**config.mk**
```make
export PLATFORM = ihp-sg13g2
export DESIGN_NAME = press_sequencer_flat
export DESIGN_NICKNAME = d
export VERILOG_FILES = /design/src/rtl/press_sequencer_if.sv /design/src/rtl/press_sequencer.sv /design/src/flat_wrapper.sv
export SDC_FILE = /design/constraint.sdc
export NUM_CORES = 1
export LEC_CHECK = 0
export BUFFER_PORTS_ARGS = -buffer_cell sg13g2_buf_2
export CAP_MARGIN = 20
export CORE_MARGIN = 18
export CORE_UTILIZATION = 57
export DETAILED_ROUTE_END_ITERATION = 6
export PLACE_DENSITY = 0.8
export RECOVER_POWER = 50
export SYNTH_ARGS = -nofsm -noshare
export SYNTH_HDL_FRONTEND = slang
export SYNTH_SLANG_ARGS = --single-unit
```
**constraint.sdc**
```tcl
create_clock -name clk -period 1.5 [get_ports clk]
set_clock_uncertainty 0.1 [all_clocks]
set_input_delay 0 -clock clk [delete_from_list [all_inputs] [get_ports clk]]
set_output_delay 0 -clock clk [all_outputs]
set_load 0.005 [all_outputs]
```
**src/rtl/press_sequencer_if.sv**
```systemverilog
// Command/status bundle of the push-button waveform generator.
// The master issues press commands; the slave (press_sequencer) drives the button level and status.
interface press_sequencer_if;
    logic       cmd_valid;
    logic       cmd_long;
    logic       cmd_ready;
    logic       push_button;
    logic       busy;
    logic       done;
    logic [7:0] press_count;

    modport master (
        output cmd_valid, cmd_long,
        input  cmd_ready, push_button, busy, done, press_count
    );

    modport slave (
        input  cmd_valid, cmd_long,
        output cmd_ready, push_button, busy, done, press_count
    );
endinterface

```
**src/rtl/press_sequencer.sv**
```systemverilog
// Command-driven push-button waveform generator: one timed press plus a fixed release gap per command.
// Define BOUNCE_EMU_EN to add contact-bounce phases before and after every hold.
module press_sequencer #(
`ifdef BOUNCE_EMU_EN
    parameter int BOUNCE_N          = 4,
    parameter int BOUNCE_T          = 5,
`endif
    parameter int CLK_PER_MS        = 1,
    parameter int DEBOUNCE_P        = 300,
    parameter int SWITCH_MODE_MIN_T = 5000,
    parameter int SHORT_HOLD_T      = 500,
    parameter int LONG_MARGIN_T     = 500,
    parameter int GAP_T             = 1000
) (
    input  logic             clk,
    input  logic             rst,
    press_sequencer_if.slave bus
);
    localparam int SHORT_CYC = SHORT_HOLD_T * CLK_PER_MS;
    localparam int LONG_CYC  = (SWITCH_MODE_MIN_T + LONG_MARGIN_T) * CLK_PER_MS;
    localparam int GAP_CYC   = GAP_T * CLK_PER_MS;
`ifdef BOUNCE_EMU_EN
    localparam int PHASE_CYC = BOUNCE_T * CLK_PER_MS;
    localparam int MAX_LG    = (LONG_CYC > GAP_CYC) ? LONG_CYC : GAP_CYC;
    localparam int MAX_CYC   = (MAX_LG > PHASE_CYC) ? MAX_LG : PHASE_CYC;
    localparam int PH_W      = (BOUNCE_N > 1) ? $clog2(BOUNCE_N) : 1;
`else
    localparam int MAX_CYC   = (LONG_CYC > GAP_CYC) ? LONG_CYC : GAP_CYC;
`endif
    localparam int CNT_W     = $clog2(MAX_CYC + 1);

    // Timing must stay compatible with the receiving controller's debounce and long-press detection.
    if (!(SHORT_HOLD_T > DEBOUNCE_P && SHORT_HOLD_T < SWITCH_MODE_MIN_T && GAP_T > DEBOUNCE_P))
    begin : g_bad_timing
        $error("press_sequencer: hold/gap timing incompatible with receiver debounce");
    end
`ifdef BOUNCE_EMU_EN
    if (BOUNCE_N < 2 || (BOUNCE_N % 2) != 0 || BOUNCE_N * BOUNCE_T >= DEBOUNCE_P)
    begin : g_bad_bounce
        $error("press_sequencer: bounce train must be even, >=2 phases and shorter than debounce");
    end
`endif

    typedef enum logic [2:0] {
        S_IDLE,
        S_HOLD,
        S_GAP
`ifdef BOUNCE_EMU_EN
        , S_BOUNCE_IN
        , S_BOUNCE_OUT
`endif
    } state_e;

    state_e             state_q, state_d;
    logic [CNT_W-1:0]   cnt_q, cnt_d;
    logic               push_q, push_d;
    logic               done_q, done_d;
    logic [7:0]         count_q, count_d;
    logic               expire;
`ifdef BOUNCE_EMU_EN
    logic [PH_W-1:0]    phase_q, phase_d;
    logic               long_q, long_d;
`endif

    assign expire = (cnt_q == CNT_W'(1));

    always_comb begin
        // NOTE: every variable gets a default first, so no path through the case can infer a latch.
        state_d = state_q;
        cnt_d   = cnt_q - CNT_W'(1);
        push_d  = push_q;
        done_d  = 1'b0;
        count_d = count_q;
`ifdef BOUNCE_EMU_EN
        phase_d = phase_q;
        long_d  = long_q;
`endif
        unique case (state_q)
            S_IDLE: begin
                cnt_d = cnt_q;
                if (bus.cmd_valid) begin
                    push_d = 1'b1;
`ifdef BOUNCE_EMU_EN
                    long_d  = bus.cmd_long;
                    state_d = S_BOUNCE_IN;
                    cnt_d   = CNT_W'(PHASE_CYC);
                    phase_d = '0;
`else
                    state_d = S_HOLD;
                    cnt_d   = bus.cmd_long ? CNT_W'(LONG_CYC) : CNT_W'(SHORT_CYC);
`endif
                end
            end
`ifdef BOUNCE_EMU_EN
            // Bounce levels simply alternate; the train starts 1 going in and 0 going out.
            S_BOUNCE_IN: if (expire) begin
                cnt_d = CNT_W'(PHASE_CYC);
                if (phase_q == PH_W'(BOUNCE_N - 1)) begin
                    state_d = S_HOLD;
                    cnt_d   = long_q ? CNT_W'(LONG_CYC) : CNT_W'(SHORT_CYC);
                    push_d  = 1'b1;
                end else begin
                    phase_d = phase_q + PH_W'(1);
                    push_d  = ~push_q;
                end
            end
            S_BOUNCE_OUT: if (expire) begin
                cnt_d = CNT_W'(PHASE_CYC);
                if (phase_q == PH_W'(BOUNCE_N - 1)) begin
                    state_d = S_GAP;
                    cnt_d   = CNT_W'(GAP_CYC);
                    push_d  = 1'b0;
                end else begin
                    phase_d = phase_q + PH_W'(1);
                    push_d  = ~push_q;
                end
            end
`endif
            S_HOLD: if (expire) begin
                push_d = 1'b0;
`ifdef BOUNCE_EMU_EN
                state_d = S_BOUNCE_OUT;
                cnt_d   = CNT_W'(PHASE_CYC);
                phase_d = '0;
`else
                state_d = S_GAP;
                cnt_d   = CNT_W'(GAP_CYC);
`endif
            end
            S_GAP: if (expire) begin
                state_d = S_IDLE;
                done_d  = 1'b1;
                count_d = count_q + 8'd1;
            end
            default: begin
                state_d = S_IDLE;
                push_d  = 1'b0;
            end
        endcase
    end

    // NOTE: registers use non-blocking assignments so every flop samples pre-edge values together.
    always_ff @(posedge clk or negedge rst) begin
        if (!rst) begin
            state_q <= S_IDLE;
            cnt_q   <= '0;
            push_q  <= 1'b0;
            done_q  <= 1'b0;
            count_q <= 8'd0;
        end else begin
            state_q <= state_d;
            cnt_q   <= cnt_d;
            push_q  <= push_d;
            done_q  <= done_d;
            count_q <= count_d;
        end
    end

`ifdef BOUNCE_EMU_EN
    always_ff @(posedge clk or negedge rst) begin
        if (!rst) begin
            phase_q <= '0;
            long_q  <= 1'b0;
        end else begin
            phase_q <= phase_d;
            long_q  <= long_d;
        end
    end
`endif

    assign bus.cmd_ready   = (state_q == S_IDLE);
    assign bus.busy        = (state_q != S_IDLE);
    assign bus.push_button = push_q;
    assign bus.done        = done_q;
    assign bus.press_count = count_q;
endmodule

```
**src/flat_wrapper.sv**
```systemverilog
// flat-port wrapper written by rule: the top's interface ports become plain ports
module press_sequencer_flat 
#(

    parameter int CLK_PER_MS        = 1,
    parameter int DEBOUNCE_P        = 300,
    parameter int SWITCH_MODE_MIN_T = 5000,
    parameter int SHORT_HOLD_T      = 500,
    parameter int LONG_MARGIN_T     = 500,
    parameter int GAP_T             = 1000
)
  (clk, rst, bus_cmd_valid, bus_cmd_long, bus_cmd_ready, bus_push_button, bus_busy, bus_done, bus_press_count);
  press_sequencer_if bus_i ();
  input  logic clk;
  input  logic rst;
  input wire logic [$bits(bus_i.cmd_valid)-1:0] bus_cmd_valid;
  input wire logic [$bits(bus_i.cmd_long)-1:0] bus_cmd_long;
  output wire logic [$bits(bus_i.cmd_ready)-1:0] bus_cmd_ready;
  output wire logic [$bits(bus_i.push_button)-1:0] bus_push_button;
  output wire logic [$bits(bus_i.busy)-1:0] bus_busy;
  output wire logic [$bits(bus_i.done)-1:0] bus_done;
  output wire logic [$bits(bus_i.press_count)-1:0] bus_press_count;
  assign bus_i.cmd_valid = bus_cmd_valid;
  assign bus_i.cmd_long = bus_cmd_long;
  assign bus_cmd_ready = bus_i.cmd_ready;
  assign bus_push_button = bus_i.push_button;
  assign bus_busy = bus_i.busy;
  assign bus_done = bus_i.done;
  assign bus_press_count = bus_i.press_count;
  press_sequencer #(.CLK_PER_MS(CLK_PER_MS), .DEBOUNCE_P(DEBOUNCE_P), .SWITCH_MODE_MIN_T(SWITCH_MODE_MIN_T), .SHORT_HOLD_T(SHORT_HOLD_T), .LONG_MARGIN_T(LONG_MARGIN_T), .GAP_T(GAP_T)) u_core (.clk(clk), .rst(rst), .bus(bus_i));
endmodule
```
**ihp-sg13g2_excerpts/config.mk**
```make
# From ihp-sg13g2/config.mk (excerpt)
# A value set with ?= is a default, which the design's own settings replace.
export DONT_USE_CELLS += \
sg13g2_lgcp_1 \
sg13g2_sighold \
sg13g2_slgcp_1 \
sg13g2_dfrbp_2
export IO_PLACER_V ?= Metal2
export IO_PLACER_H ?= Metal3
export CORE_MARGIN ?= 17.5
export PLACE_DENSITY ?= 0.65
export MIN_ROUTING_LAYER    ?= Metal2
export MAX_ROUTING_LAYER    ?= Metal5
```
**ihp-sg13g2_excerpts/tech.lef**
```lef
# From ihp-sg13g2/lef/sg13g2_tech.lef (excerpt)
LAYER Metal1
  TYPE ROUTING ;
  DIRECTION HORIZONTAL ;
  PITCH 0.42 ;
  WIDTH 0.16 ;
END Metal1
LAYER Metal2
  TYPE ROUTING ;
  DIRECTION VERTICAL ;
  PITCH 0.48 ;
  WIDTH 0.20 ;
END Metal2
LAYER Metal3
  TYPE ROUTING ;
  DIRECTION HORIZONTAL ;
  PITCH 0.42 ;
  WIDTH 0.20 ;
END Metal3
LAYER Metal4
  TYPE ROUTING ;
  DIRECTION VERTICAL ;
  PITCH 0.48 ;
  WIDTH 0.20 ;
END Metal4
LAYER Metal5
  TYPE ROUTING ;
  DIRECTION HORIZONTAL ;
  PITCH 0.42 ;
  WIDTH 0.20 ;
END Metal5
# From ihp-sg13g2/lef/sg13g2_stdcell.lef (excerpt)
SITE CoreSite
  CLASS CORE ;
  SIZE 0.48 BY 3.78 ;
END CoreSite
```
**ihp-sg13g2_excerpts/setRC.tcl**
```tcl
# From ihp-sg13g2/setRC.tcl (excerpt)
# kohm/um and pF/um, for estimates until the routed wires are extracted.
set_layer_rc -layer Metal2 -resistance 2.53519E-03 -capacitance 1.69121E-04
set_layer_rc -layer Metal3 -resistance 1.54329E-03 -capacitance 1.82832E-04
set_layer_rc -layer Metal4 -resistance 6.31424E-04 -capacitance 1.66454E-04
set_layer_rc -layer Metal5 -resistance 6.84051E-04 -capacitance 8.57431E-05
set_wire_rc -signal -resistance 2.07259E-03 -capacitance 1.73072E-04
set_wire_rc -clock -resistance 2.48603E-03 -capacitance 1.44812E-04
```
**ihp-sg13g2_excerpts/cells.lib**
```liberty
/* An excerpt, not the whole library; the values are those that the flow read. Cells: for some kinds
   of gate, the type with the most instances after synthesis (run 1). Some cells of the worst setup
   path after layout (run 1) are included. Some of that path's arcs have their delay table, with
   only the index points near the path's slews and loads. Of an arc's conditions, only those that
   set its delay on the path are kept. Further tables are examples, with their first few index
   points only. Everything else is left out. */
/* ihp-sg13g2/lib/sg13g2_stdcell_typ_1p20V_25C.lib */
library (sg13g2_stdcell_typ_1p20V_25C) {
  delay_model : table_lookup;
  capacitive_load_unit (1,pf);
  leakage_power_unit : "1pW";
  time_unit : "1ns";
  voltage_unit : "1V";
  nom_temperature : 25;
  nom_voltage : 1.2;
  operating_conditions (sg13g2_stdcell_typ_1p20V_25C) {
    process : 1;
    temperature : 25;
    voltage : 1.2;
  }
  lu_table_template (TIMING_DELAY_7x7ds1) {
    variable_1 : input_net_transition;
    variable_2 : total_output_net_capacitance;
  }
  power_lut_template (passive_POWER_7x1ds1) {
    variable_1 : input_transition_time;
  }
  cell (sg13g2_buf_1) {
    area : 7.2576;
    pin (X) {
      direction : "output";
      function : "A";
      timing () {
        related_pin : "A";
        timing_sense : positive_unate;
        timing_type : combinational;
        cell_rise (TIMING_DELAY_7x7ds1) {
          index_1 ("0.0966, 0.174, 0.3294, 0.6408");
          index_2 ("0.0234, 0.039");
          values ( \
            "0.149228, 0.192875", \
            "0.170779, 0.214343", \
            "0.202704, 0.246186", \
            "0.249008, 0.292117" \
          );
        }
      }
    }
    pin (A) {
      direction : "input";
      capacitance : 0.00226339;
      rise_capacitance : 0.00229273;
      fall_capacitance : 0.00223405;
    }
  }
  cell (sg13g2_dfrbpq_1) {
    area : 48.9888;
    cell_leakage_power : 510.516;
    pin (Q) {
      direction : "output";
      function : "IQ";
      timing () {
        related_pin : "CLK";
        timing_sense : non_unate;
        timing_type : rising_edge;
        cell_rise (TIMING_DELAY_7x7ds1) {
          index_1 ("0.0186, 0.0966");
          index_2 ("0.001, 0.0234, 0.039");
          values ( \
            "0.156312, 0.221556, 0.264872", \
            "0.193883, 0.259702, 0.303134" \
          );
        }
      }
    }
    pin (CLK) {
      direction : "input";
      capacitance : 0.00276968;
      rise_capacitance : 0.00296935;
      fall_capacitance : 0.00253673;
      internal_power () {
        rise_power (passive_POWER_7x1ds1) {
          index_1 ("0.0186, 0.0966");
          values ( \
            "0.0110468, 0.0106605" \
          );
        }
      }
    }
    pin (D) {
      direction : "input";
      capacitance : 0.00141962;
      rise_capacitance : 0.00140953;
      fall_capacitance : 0.00142972;
    }
    pin (RESET_B) {
      direction : "input";
      capacitance : 0.00508666;
      rise_capacitance : 0.00509659;
      fall_capacitance : 0.00507838;
    }
    ff (IQ,IQN) {
      clear : "RESET_B'";
      clocked_on : "CLK";
      next_state : "D";
    }
  }
  cell (sg13g2_nand4_1) {
    area : 10.8864;
    cell_leakage_power : 91.5718;
    pin (Y) {
      direction : "output";
      function : "!(A*B*C*D)";
      timing () {
        related_pin : "B";
        timing_sense : negative_unate;
        timing_type : combinational;
        cell_fall (TIMING_DELAY_7x7ds1) {
          index_1 ("0.0186, 0.0966, 0.174");
          index_2 ("0.001, 0.0234");
          values ( \
            "0.0712232, 0.249198", \
            "0.0971045, 0.281225", \
            "0.115536, 0.311595" \
          );
        }
      }
    }
    pin (A) {
      direction : "input";
      capacitance : 0.00287103;
      rise_capacitance : 0.00290247;
      fall_capacitance : 0.00283958;
    }
    pin (B) {
      direction : "input";
      capacitance : 0.00301034;
      rise_capacitance : 0.00310698;
      fall_capacitance : 0.00291369;
    }
    pin (C) {
      direction : "input";
      capacitance : 0.00302907;
      rise_capacitance : 0.00313842;
      fall_capacitance : 0.00291972;
    }
    pin (D) {
      direction : "input";
      capacitance : 0.00299934;
      rise_capacitance : 0.00312127;
      fall_capacitance : 0.00287742;
    }
  }
  cell (sg13g2_nor3_1) {
    area : 9.072;
    cell_leakage_power : 95.0841;
    pin (Y) {
      direction : "output";
      function : "!(A+B+C)";
    }
    pin (A) {
      direction : "input";
      capacitance : 0.00301098;
      rise_capacitance : 0.00297013;
      fall_capacitance : 0.00305182;
    }
    pin (B) {
      direction : "input";
      capacitance : 0.00302226;
      rise_capacitance : 0.00301265;
      fall_capacitance : 0.00303188;
    }
    pin (C) {
      direction : "input";
      capacitance : 0.00289876;
      rise_capacitance : 0.00297618;
      fall_capacitance : 0.00282134;
    }
  }
  cell (sg13g2_nor4_1) {
    area : 10.8864;
    pin (Y) {
      direction : "output";
      function : "!(A+B+C+D)";
      timing () {
        related_pin : "D";
        timing_sense : negative_unate;
        timing_type : combinational;
        cell_rise (TIMING_DELAY_7x7ds1) {
          index_1 ("0.0186, 0.0966");
          index_2 ("0.001, 0.0234");
          values ( \
            "0.0712824, 0.340684", \
            "0.0957404, 0.36616" \
          );
        }
      }
    }
    pin (A) {
      direction : "input";
      capacitance : 0.00298675;
      rise_capacitance : 0.0029524;
      fall_capacitance : 0.00302109;
    }
    pin (B) {
      direction : "input";
      capacitance : 0.003003;
      rise_capacitance : 0.00299387;
      fall_capacitance : 0.00301212;
    }
    pin (C) {
      direction : "input";
      capacitance : 0.00297233;
      rise_capacitance : 0.00298617;
      fall_capacitance : 0.00295848;
    }
    pin (D) {
      direction : "input";
      capacitance : 0.00283259;
      rise_capacitance : 0.00292446;
      fall_capacitance : 0.00274073;
    }
  }
  cell (sg13g2_o21ai_1) {
    area : 9.072;
    cell_leakage_power : 126.64;
    pin (Y) {
      direction : "output";
      function : "!((A1+A2)*B1)";
    }
    pin (A1) {
      direction : "input";
      capacitance : 0.00337155;
      rise_capacitance : 0.00346418;
      fall_capacitance : 0.00327892;
    }
    pin (A2) {
      direction : "input";
      capacitance : 0.0033406;
      rise_capacitance : 0.00352754;
      fall_capacitance : 0.00315366;
    }
    pin (B1) {
      direction : "input";
      capacitance : 0.00320963;
      rise_capacitance : 0.00329962;
      fall_capacitance : 0.00311964;
    }
  }
  cell (sg13g2_xnor2_1) {
    area : 14.5152;
    pin (Y) {
      direction : "output";
      function : "!(A^B)";
      timing () {
        related_pin : "B";
        timing_sense : positive_unate;
        timing_type : combinational;
        when : "A";
        cell_fall (TIMING_DELAY_7x7ds1) {
          index_1 ("0.0186, 0.0966, 0.174");
          index_2 ("0.001, 0.0234, 0.039");
          values ( \
            "0.0719399, 0.16319, 0.226812", \
            "0.103958, 0.197621, 0.261463", \
            "0.124748, 0.219568, 0.283388" \
          );
        }
      }
    }
    pin (A) {
      direction : "input";
      capacitance : 0.00562179;
      rise_capacitance : 0.00565498;
      fall_capacitance : 0.0055886;
    }
    pin (B) {
      direction : "input";
      capacitance : 0.00508831;
      rise_capacitance : 0.00510961;
      fall_capacitance : 0.00506701;
    }
  }
}
```
Word level (Yosys, flattened, before mapping)
Cells that the tools add are included.
- flip-flop bits (word level): 26
- output and inout bits: 12
- add/subtract/negate cells: 2
- equality and inequality tests: 6
- multiplexer cells: 13
- bitwise gates (word level): 1
- reduce and logical (&&, ||, !) cells: 5
- operators with widths (cell ; number):
    2-to-1 mux 13 bit ; 3
    case mux 13 bit (2 select lines) ; 1
    == test 13 x 1 -> 1 bit, second input constant ; 1
    subtractor 13 x 1 -> 13 bit, second input constant ; 1
    2-to-1 mux 3 bit ; 3
    case mux 3 bit (3 select lines) ; 1
    adder 8 x 1 -> 8 bit, second input constant ; 1
    AND reduction 3 bit ; 2
    2-to-1 mux 1 bit ; 4
    != test 2 x 1 -> 1 bit, second input constant ; 2
    == test 3 x 1 -> 1 bit, second input constant ; 1
    == test 3 x 2 -> 1 bit, second input constant ; 1
    logical NOT 3 bit ; 1
    case mux 1 bit (3 select lines) ; 1
    nonzero test 3 bit ; 1
    != test 2 bit, second input constant ; 1
    AND reduction 2 bit ; 1
    inverter 1 bit ; 1

Logic depth before layout (Yosys ltp)
Gate-level depths: netlist (run 1).
- depth after elaboration: 3
- gate-level depth with buffers: 7

Worst setup path before layout (run 1)
Ideal clock, no wire load.
- path type: register to register
- start point: reg u_core.cnt_q[0]
- end point: reg u_core.cnt_q[11]
- library setup time: 0.119 ns
- data arrival time: 0.976 ns
- required time: 1.281 ns
- slack: 0.305 ns
- stages on the path, launching flop included: 6
- path buffers: 1
- cells stage by stage: dfrbpq_1 buf_8 nor4_2 nand4_1 a21o_1 a21o_1
- longest elaborated chain between the ends: 3
- RTL lines (what ; RTL line ; source):
    start, declared ; press_sequencer.sv:55 ; logic [CNT_W-1:0] cnt_q, cnt_d;
    start signal, assigned ; press_sequencer.sv:152 ; cnt_q <= cnt_d;
    subtractor 13 x 1 -> 13 bit or == test 13 x 1 -> 1 bit (tied branches) ; press_sequencer.sv:70, press_sequencer.sv:65 ;
    2-to-1 mux 13 bit ; press_sequencer.sv:119 ; S_HOLD: if (expire) begin
    case mux 13 bit (2 select lines) (*) ; press_sequencer.sv:78 ; unique case (state_q)
Every way passes the cells marked *; elsewhere a longest branch is shown, timed or not.
A chain may end at the register's enable or synchronous reset.

Worst setup path after layout (run 1)
- start point: reg u_core.cnt_q[0]
- end point: reg u_core.count_q[6] (netlist: u_core.bus.press_count[6])
- longest elaborated chain between the ends: 2
- RTL lines (what ; RTL line ; source):
    == test 13 x 1 -> 1 bit ; press_sequencer.sv:65 ; assign expire = (cnt_q == CNT_W'(1));
    AND reduction 2 bit (no source line) ; n/a ;
    end signal, assigned ; press_sequencer.sv:155 ; count_q <= count_d;
    end, declared ; press_sequencer.sv:58 ; logic [7:0] count_q, count_d;
Every way passes these cells.

Cells and area after synthesis (run 1), for the excerpt's cell types
- cells by type (library cell ; number ; area of all instances (um^2)):
    dfrbpq_1 ; 25 ; 1224.7
    nand4_1 ; 13 ; 141.5
    o21ai_1 ; 12 ; 108.9
    nor3_1 ; 10 ; 90.7
    xnor2_1 ; 8 ; 116.1
    buf_1 ; 5 ; 36.3
    nor4_1 ; 3 ; 32.7
    types not in the excerpt (19) ; 66 ; 651.3
    total ; 142 ; 2402.2

Worst setup path after layout (run 1), arc by arc
Loads are pin plus wire capacitance. Wire resistance can move a delay away from a plain table lookup.
- path type: register to register
- clock arrival at the launching flip-flop: 0.2126 ns
- arcs (library cell ; timing arc ; transitions ; input wire delay (ns) ; input slew (ns) ; output load (pF) ; arc delay (ns)):
    dfrbpq_1 ; CLK -> Q ; rise -> rise ; 0.0000 ; 0.0844 ; 0.0240 ; 0.2552
    nand2b_1 ; B -> Y ; rise -> fall ; 0.0002 ; 0.1034 ; 0.0041 ; 0.0773
    nor4_1 ; D -> Y ; fall -> rise ; 0.0000 ; 0.0455 ; 0.0165 ; 0.2662
    buf_1 ; A -> X ; rise -> rise ; 0.0002 ; 0.3235 ; 0.0357 ; 0.2355
    nand4_1 ; B -> Y ; rise -> fall ; 0.0002 ; 0.1520 ; 0.0083 ; 0.1732
    xnor2_1 ; B -> Y ; fall -> fall ; 0.0001 ; 0.1352 ; 0.0057 ; 0.1342
- data arrival time: 1.3550 ns
- required time: 1.4895 ns
- slack: 0.1345 ns

==> qor.txt, run 1 <==
Starting Density -> 61.8%
Worst reg-to-reg setup slack -> 0.13 ns
Clk slew on worst S/H paths -> 0.08 ns
Setup TNS -> 0 ns
Max-slew violations -> 0
Leak Pwr -> 0.0875 uW
Cell Chain, Critical Path -> nand2b_1, nor4_1, buf_1, nand4_1, xnor2_1
WL final -> 4430 um
Final hold vios -> 0
Post-synthesis simple-gate area fraction -> 26.8%
Critical path fanouts, max -> 8
Status -> complete, no violations
Peak VDD IR -> 4.31 mV
RD Place Congestion -> 0.462
IO buf count -> 15
Max-fanout violation count -> 0
Combinational share of power -> 11.3%
HP Class -> register to register
Die Y -> 101 um
Global-route wire length before repair -> 7480 um
Maximum number of pins on one net before global-route repair -> 9
Via count -> 1162
WL/cell -> 25.2 um
P per Cell Area -> 549 nW/um2
HP Start -> u_core.bus.press_count[1]
CTS Buf Count -> 5
Mapped Area -> 2400 um2
Syn avg cell area -> 16.9 um2
Routed Metal3 length -> 1810 um
Initial antenna violation count -> 0
Period utilisation layout -> 91.0%
Pint -> 1160 uW
Number of register bits inferred by synthesis -> 25
Max layer used -> Metal4
Initial DRC count -> 97
Most frequent cells in the layout -> buf_1 (25), dfrbpq_1 (25), nand4_1 (13)
Tap Count -> 0
Placed wire-length estimate -> 3350 um
Die area -> 10200 um2
Core region area -> 3890 um2
Reg2reg start -> u_core.cnt_q[0]
Die width -> 101 um
Worst path max stage delay -> 0.27 ns
Startpoint Class -> register
Clk Latency, worst-skew pair -> 0.21 ns
H-Tree Depth -> 2
Mapped Cells -> 142
Nets -> 179
Final critical-path required period -> 1.37 ns
Post-synth net total -> 146
Routed Antenna Nets -> 0
Main synth FF type -> dfrbpq_1
Register area share after synthesis -> 51.0%
Critical-path top delay cell -> nor4_1
Max-cap viol count -> 0
N_diodes -> 0
Layout area overhead -> 11.6%
CTS Sinks -> 25
Slew @ Worst Pin -> 0.398 ns
Reg2reg path depth -> 5
Layout cell share with drive strength beyond 1 -> 7.39%
Clock power share -> 14.6%
GR Util All Layers -> 6.48%
Maximum root-to-sink buffer count -> 2
Multiplexer share of the synthesized area -> 1.51%
Netlist cell types -> 26
Vias/cell -> 6.60
Flop pwr share -> 74.1%
Ports -> 16
CTS tree -> done
Critical Path RT -> 1.49 ns
Sw Share -> 21.5%
Compound-Gate Fraction of Synth Area -> 11.4%
Worst hold path endpoint -> u_core.bus.press_count[1]
Unrepaired setup endpoints after global routing -> false
Rel. slew slack -> 84.1%
WL Metal4 -> 138 um
CTS Root Cell -> buf_2
Metal2 Routed Length -> 2480 um
Largest family of logic cells by synthesized area -> simple AND/OR/NAND/NOR gates
Post-route DRC violation count -> 0
Critical Path AT -> 1.35 ns
FP Rows -> 16
Min-Delay Path Depth -> 1
Vias in the first global route -> 1166
Setup CP Type -> register to register
Psw -> 316 uW
Final setup viols -> 0
Fmax -> 732 MHz
FF-to-FF End -> u_core.bus.press_count[6]
XOR/XNOR share of the synthesized area -> 4.83%
Final Power -> 1470 uW
Yosys warnings -> 1
GRT overflow -> 0
CP endpoint kind -> register
Pre-antenna DRT Iters -> 4
[cell families (layout without fill, tap and decap cells)]
| logic type | after synthesis | in the layout |
|---|---|---|
| xor gates and xnor gates | 8 | 8 |
| muxes | 2 | 2 |
| AOI/OAI and AO/OA | 27 | 27 |
| DFF | 25 | 25 |
| and+or+nand+nor | 66 | 66 |
| buffers and inverters | 14 | 48 |
[worst max path at each step]
stage,to,cells after the start,start
6_report,u_core.bus.press_count[6],5,u_core.cnt_q[0]
2_1_floorplan,u_core.cnt_q[11],5,u_core.cnt_q[0]
3_5_place_dp,u_core.cnt_q[7],5,u_core.cnt_q[8]
4_1_cts,u_core.cnt_q[12],5,u_core.state_q[0]
5_1_grt,u_core.cnt_q[12],5,u_core.state_q[0]
3_3_place_gp,u_core.cnt_q[7],5,u_core.cnt_q[8]
[per-stage QoR]
| stage | util [%] | setup WS (ns) | area (um2) | hold WS (ns) | cells |
|---|---|---|---|---|---|
| after CTS | 69.0 | 0.0272 | 2680 | 0.208 | 174 |
| after floorplan | - | 0.305 | 2400 | -0.00299 | 142 |
| final | 68.9 | 0.135 | 2680 | 0.202 | 176 |
| after global placement | 65.7 | 0.247 | 2560 | 0.0975 | 162 |
| after global routing | 68.9 | 0.0403 | 2680 | 0.213 | 176 |
| after detailed placement | 65.7 | 0.186 | 2560 | 0.0983 | 162 |
[state kept, by name, indices dropped and copies added, names as in the netlist]
register,count
u_core.state_q,2
u_core.bus.press_count,8
u_core.cnt_q,13
u_core.bus.done,1
u_core.bus.push_button,1
[per-layer routing]
layer   GRT usage (%)  up-vias
Metal1              -      600
Metal2           17.2      525
Metal3           9.71       37
Metal4              0        0
Metal5              0        -
[cells in the mapped netlist, types with 2 or more instances]
cell type  count  share of area [%]
nand2_1        9                2.7
and2_1         4                1.5
nand4_1       13                5.9
dfrbpq_1      25                 51
or2_1          3                1.1
nand2b_1       3                1.1
a21o_1         6                3.2
nand3_1        7                2.6
mux2_1         2                1.5
and3_1         2                1.1
o21ai_1       12                4.5
a21oi_1        7                2.6
nor4_2         2                1.8
xnor2_1        8                4.8
inv_1          7                1.6
nor2_1         7                2.1
buf_1          5                1.5
nor3_1        10                3.8
nor4_1         3                1.4
[critical path: cells and delay by family, from the launching register on]
family	cells	cell delay [ns]
flops	1	0.26
buf+inv	1	0.24
xor+xnor	1	0.13
simple gates	3	0.52
[power groups by stage]
| stage | clock network (uW) | logic [uW] | registers (uW) |
|---|---|---|---|
| 2_1_floorplan | 0 | 125 | 1080 |
| 3_3_place_gp | 0 | 148 | 1100 |
| 3_5_place_dp | 0 | 158 | 1100 |
| 4_1_cts | 218 | 164 | 1090 |
| 5_1_grt | 246 | 186 | 1100 |
| 6_report | 214 | 166 | 1090 |
[what timing repair did]
item                                    CTS  global route
setup buffers                             0             2
endpoints found under the hold margin     6             0
hold buffers                              4             0
endpoints found under the setup margin    0             1
resized for setup                         0             1
[cell type report]
cell class	count	area (um2)
Clock buffer	5	45.4
Timing Repair Buffer	33	283
Fill cell	194	1210
Inverter	7	39.9
Clock inverter	3	16.3
Sequential cell	25	1220
Multi-Input combinational cell	103	1070
Power figures use the tool's default switching activity.
==> inputs of run 2 (changes only) <==
- CELL_PAD_IN_SITES_DETAIL_PLACEMENT: not set -> 1
- CELL_PAD_IN_SITES_GLOBAL_PLACEMENT: not set -> 1
- CORE_UTILIZATION: 57 -> 46
- PLACE_DENSITY: 0.8 -> not set
- PLACE_DENSITY_LB_ADDON: not set -> 0.1
==> qor.txt, run 2 (same netlist as run 1, synthesis figures left out) <==
Status -> complete, no violations
Initial antenna violation count -> 0
Pre-antenna DRT Iters -> 4
Sw Share -> 21.7%
Layout cell share with drive strength beyond 1 -> 8.05%
Peak VDD IR -> 5.32 mV
Starting Density -> 49.0%
Max-fanout violation count -> 0
Largest register FFs -> 13
Nets -> 177
Critical-path top delay cell -> dfrbpq_1
Cell Chain, Critical Path -> nor4_2, and2_1, buf_1, nand4_1, xnor2_1
Max-slew violations -> 0
Fmax -> 753 MHz
Worst slack at placement -> 0.164 ns
Tap Count -> 0
Critical Path AT -> 1.30 ns
N_diodes -> 0
Reg2reg path depth -> 5
Final hold slack -> 0.186 ns
Maximum number of pins on one net before global-route repair -> 9
CTS Root Cell -> buf_4
Unrepaired setup endpoints after global routing -> false
Metal3 GRT Util -> 8.92%
GR Util All Layers -> 6.21%
Critical Path RT -> 1.48 ns
Pint -> 1220 uW
Min-Delay Path Depth -> 1
RD Place Congestion -> 0.467
Metal4 Usage GRT -> 0%
Post-route DRC violation count -> 0
CTS Sinks -> 25
CTS Buf Count -> 5
Leak Pwr -> 0.132 uW
Metal2 usage in global routing -> 17.0%
Setup TNS -> 0 ns
Rel. slew slack -> 83.6%
Reg with most FFs -> u_core.cnt_q
WL Metal4 -> 145 um
Critical path fanouts, max -> 7
Final hold vios -> 0
Clk Latency, worst-skew pair -> 0.20 ns
Commonest non-fill, non-tap cell in the layout -> dfrbpq_1
Routed Antenna Nets -> 0
Via count -> 1185
Metal2 Routed Length -> 2850 um
IO buf count -> 15
FP Rows -> 18
P per Cell Area -> 577 nW/um2
Flop pwr share -> 71.0%
WL/cell -> 28.6 um
Slew @ Worst Pin -> 0.412 ns
WL final -> 4970 um
Post-route setup slack -> 0.172 ns
Core region area -> 4900 um2
Worst path max stage delay -> 0.24 ns
Maximum root-to-sink buffer count -> 2
Routed Metal3 length -> 1980 um
Placed wire-length estimate -> 3630 um
Combinational share of power -> 10.6%
Final setup viols -> 0
H-Tree Depth -> 2
Initial DRC count -> 67
Startpoint Class -> register
HP Class -> register to register
Ports -> 16
Die area -> 11700 um2
Final critical-path required period -> 1.33 ns
Psw -> 338 uW
GRT overflow -> 0
Layout area overhead -> 12.2%
Die width -> 108 um
Finished Core Util -> 55.0%
Global-route wire length before repair -> 8090 um
Most frequent cells in the layout -> dfrbpq_1 (25), buf_1 (23), nand4_1 (13)
Setup CP Type -> register to register
Period utilisation layout -> 88.5%
Max-cap viol count -> 0
Clock power share -> 18.4%
Gr busiest metal -> Metal2
Die Y -> 108 um
Vias in the first global route -> 1265
CP endpoint kind -> register
Vias/cell -> 6.81
Clk slew on worst S/H paths -> 0.05 ns
CTS tree -> done
[run 2: worst paths after layout]
check | from | to | slack [ns]
max | u_core.cnt_q[4] | u_core.bus.press_count[3] | 0.17
min | u_core.bus.press_count[7] | u_core.bus.press_count[7] | 0.19
max reg2reg | u_core.cnt_q[4] | u_core.bus.press_count[3] | 0.17
min reg2reg | u_core.bus.press_count[7] | u_core.bus.press_count[7] | 0.19
max in group asynchronous | rst | u_core.cnt_q[2] | 0.62
min in group asynchronous | rst | u_core.bus.press_count[2] | 0.37
[run 2: power by group through the flow]
stage	Combinational [uW]	Sequential (uW)	Clock (uW)
final	165	1100	286
after global routing	186	1120	319
after CTS	164	1100	295
after detailed placement	158	1110	0
after global placement	152	1100	0
after floorplan	125	1080	0
[run 2: routing by layer]
metal	vias to the layer above	part of all wire, %
Metal2	562	57
Metal1	592	-
Metal4	0	2.9
Metal5	-	0
Metal3	31	40
[run 2: final cells by class]
type	count	area, um2
fill	338	2200
sequential	25	1220
multi-input combinational	103	1080
timing repair buffer	31	261
clock buffer	5	72.6
inverter	7	38.1
clock inverter	3	16.3
[run 2: critical path: cells and delay by family (launching register included)]
kind | cells | cell delay [ns]
buf+inv | 1 | 0.17
flops | 1 | 0.24
simple gates | 3 | 0.57
xor+xnor | 1 | 0.13
[run 2: timing repair]
item / in CTS / in global routing
setup endpoints to repair: 0 / 3
endpoints found under the hold margin: 8 / 0
hold buffers: 3 / 0
setup buffers: 0 / 0
resized for setup: 0 / 1
[run 2: per-stage QoR]
step                      instance area, um2  power [uW]  std cells
after floorplan                         2400        1210        142
after global placement                  2560        1250        163
after detailed placement                2560        1270        163
after CTS                               2700        1560        174
after global routing                    2690        1620        174
final                                   2690        1560        174
==> inputs of run 3 (changes only) <==
- MAX_ROUTING_LAYER: not set -> Metal4
- REMOVE_ABC_BUFFERS: not set -> 1
==> qor.txt, run 3 (same netlist as run 1, synthesis figures left out) <==
Vias/cell -> 6.52
Psw -> 321 uW
FF-to-FF End -> u_core.bus.press_count[6]
# Post-CTS Setup Buffers -> 0
Routed Antenna Nets -> 0
Final critical-path required period -> 1.37 ns
Final setup viols -> 0
Worst hold path endpoint -> u_core.bus.press_count[7]
HP Start -> u_core.bus.press_count[7]
Largest register FFs -> 13
Reg with most FFs -> u_core.cnt_q
Maximum root-to-sink buffer count -> 2
N_diodes -> 0
Vias in the first global route -> 1209
Most used cell, CP -> buf_1
Max-slew violations -> 0
Worst reg-to-reg setup slack -> 0.13 ns
Post-route DRC violation count -> 0
Max-cap viol count -> 0
Initial DRC count -> 31
CTS Sinks -> 25
Rel. slew slack -> 84.2%
WL final -> 4350 um
Min-Delay Path Depth -> 1
GR Util All Layers -> 7.47%
Die area -> 11700 um2
Nets -> 178
Max-fanout violation count -> 0
Pint -> 1220 uW
Core region area -> 4900 um2
CTS Buf Count -> 5
Placed Area -> 2570 um2
Critical path fanouts, max -> 8
Final Power -> 1540 uW
Layout area overhead -> 12.0%
HP Class -> register to register
Clk Latency, worst-skew pair -> 0.19 ns
Post-route setup slack -> 0.134 ns
Clk slew on worst S/H paths -> 0.05 ns
WL/cell -> 24.9 um
Sw Share -> 20.8%
Worst path max stage delay -> 0.25 ns
Tap Count -> 0
Final hold vios -> 0
Combinational share of power -> 11.5%
IO buf count -> 15
Global-route wire length before repair -> 7280 um
Worst slack at placement -> 0.153 ns
Clock power share -> 17.9%
Placed wire-length estimate -> 3390 um
P per Cell Area -> 573 nW/um2
Setup CP Type -> register to register
Status -> complete, no violations
Unrepaired setup endpoints after global routing -> false
Die Y -> 108 um
Fillcell total -> 348
Peak VDD IR -> 6.27 mV
Starting Density -> 49.0%
Critical Path RT -> 1.48 ns
Maximum number of pins on one net before global-route repair -> 9
Startpoint Class -> register
CP endpoint kind -> register
CTS Root Cell -> buf_4
Cell Chain, Critical Path -> nand2b_1, nor4_1, buf_1, buf_1, nand4_1, xnor2_1
Design area -> 2690 um2
Period utilisation layout -> 91.1%
Ports -> 16
Fmax -> 732 MHz
Pre-antenna DRT Iters -> 4
Critical-path top delay cell -> dfrbpq_1
Via count -> 1141
Layout cell share with drive strength beyond 1 -> 7.43%
Setup TNS -> 0 ns
Reg2reg start -> u_core.cnt_q[0]
Die width -> 108 um
Critical Path AT -> 1.34 ns
RD Place Congestion -> 0.558
FP Rows -> 18
Slew @ Worst Pin -> 0.395 ns
Most frequent cells in the layout -> dfrbpq_1 (25), buf_1 (24), nand4_1 (13)
Initial antenna violation count -> 0
Leak Pwr -> 0.129 uW
Reg2reg path depth -> 6
GRT overflow -> 0
H-Tree Depth -> 2
CTS tree -> done
Commonest non-fill, non-tap cell in the layout -> dfrbpq_1
Flop pwr share -> 70.6%
==> run 3: cell count changes in the layout (fill, tap and decap cells not counted) <==
cell,before,now
buf_1,23,24
nor4_1,2,3
nor4_2,3,2
==> run 3: cell type report <==
cell class              count  area, um2  area share [%]
multi-input cells         103       1070            39.8
clock inverters             3       16.3           0.607
inverters                   7       38.1            1.42
clock buffers               5       72.6            2.70
flip-flops and latches     25       1220            45.5
repair buffers             32        269            9.98
==> run 3: metrics by stage <==
stage          hold slack [ns]  util (%)  cells
6_report                 0.197      54.9    175
5_1_grt                  0.218      54.9    175
4_1_cts                  0.206      55.3    175
3_5_place_dp             0.123      52.5    164
3_3_place_gp             0.124      52.5    164
2_1_floorplan         -0.00299         -    135
==> run 3: power groups by stage <==
stage	Sequential, uW	Combinational, uW	Clock [uW]
6_report	1090	178	276
4_1_cts	1090	177	280
3_5_place_dp	1100	171	0
5_1_grt	1090	201	303
2_1_floorplan	1080	114	0
3_3_place_gp	1090	166	0
==> run 3: worst max-delay path, delay by kind of cell (launching register included) <==
family                 cells  cell delay (ns)
AND/OR/NAND/NOR            3             0.46
flip-flops                 1             0.25
buffers and inverters      2             0.31
XOR/XNOR                   1             0.12
==> run 3: layer usage <==
metal,GRT usage (%),vias to the layer above,wire (um)
Metal3,8.59,15,1960
Metal5,-,-,0
Metal4,0,0,52
Metal2,13.4,529,2340
Metal1,-,597,-
==> run 3: how the worst max path moves through the flow <==
stage	from	endpoint	slack, ns
after global placement	u_core.cnt_q[0]	u_core.bus.press_count[6]	0.20
after floorplan	u_core.cnt_q[0]	u_core.cnt_q[3]	-0.08
after global routing	u_core.cnt_q[8]	u_core.cnt_q[7]	0.03
after CTS	u_core.cnt_q[0]	u_core.bus.press_count[6]	0.13
after detailed placement	u_core.cnt_q[0]	u_core.bus.press_count[6]	0.15
final	u_core.cnt_q[0]	u_core.bus.press_count[6]	0.13
==> run 3: timing repair <==
action                                 CTS  global route
resized for setup                        0             0
hold buffers                             3             0
setup endpoints to repair                0             0
endpoints found under the hold margin    7             0
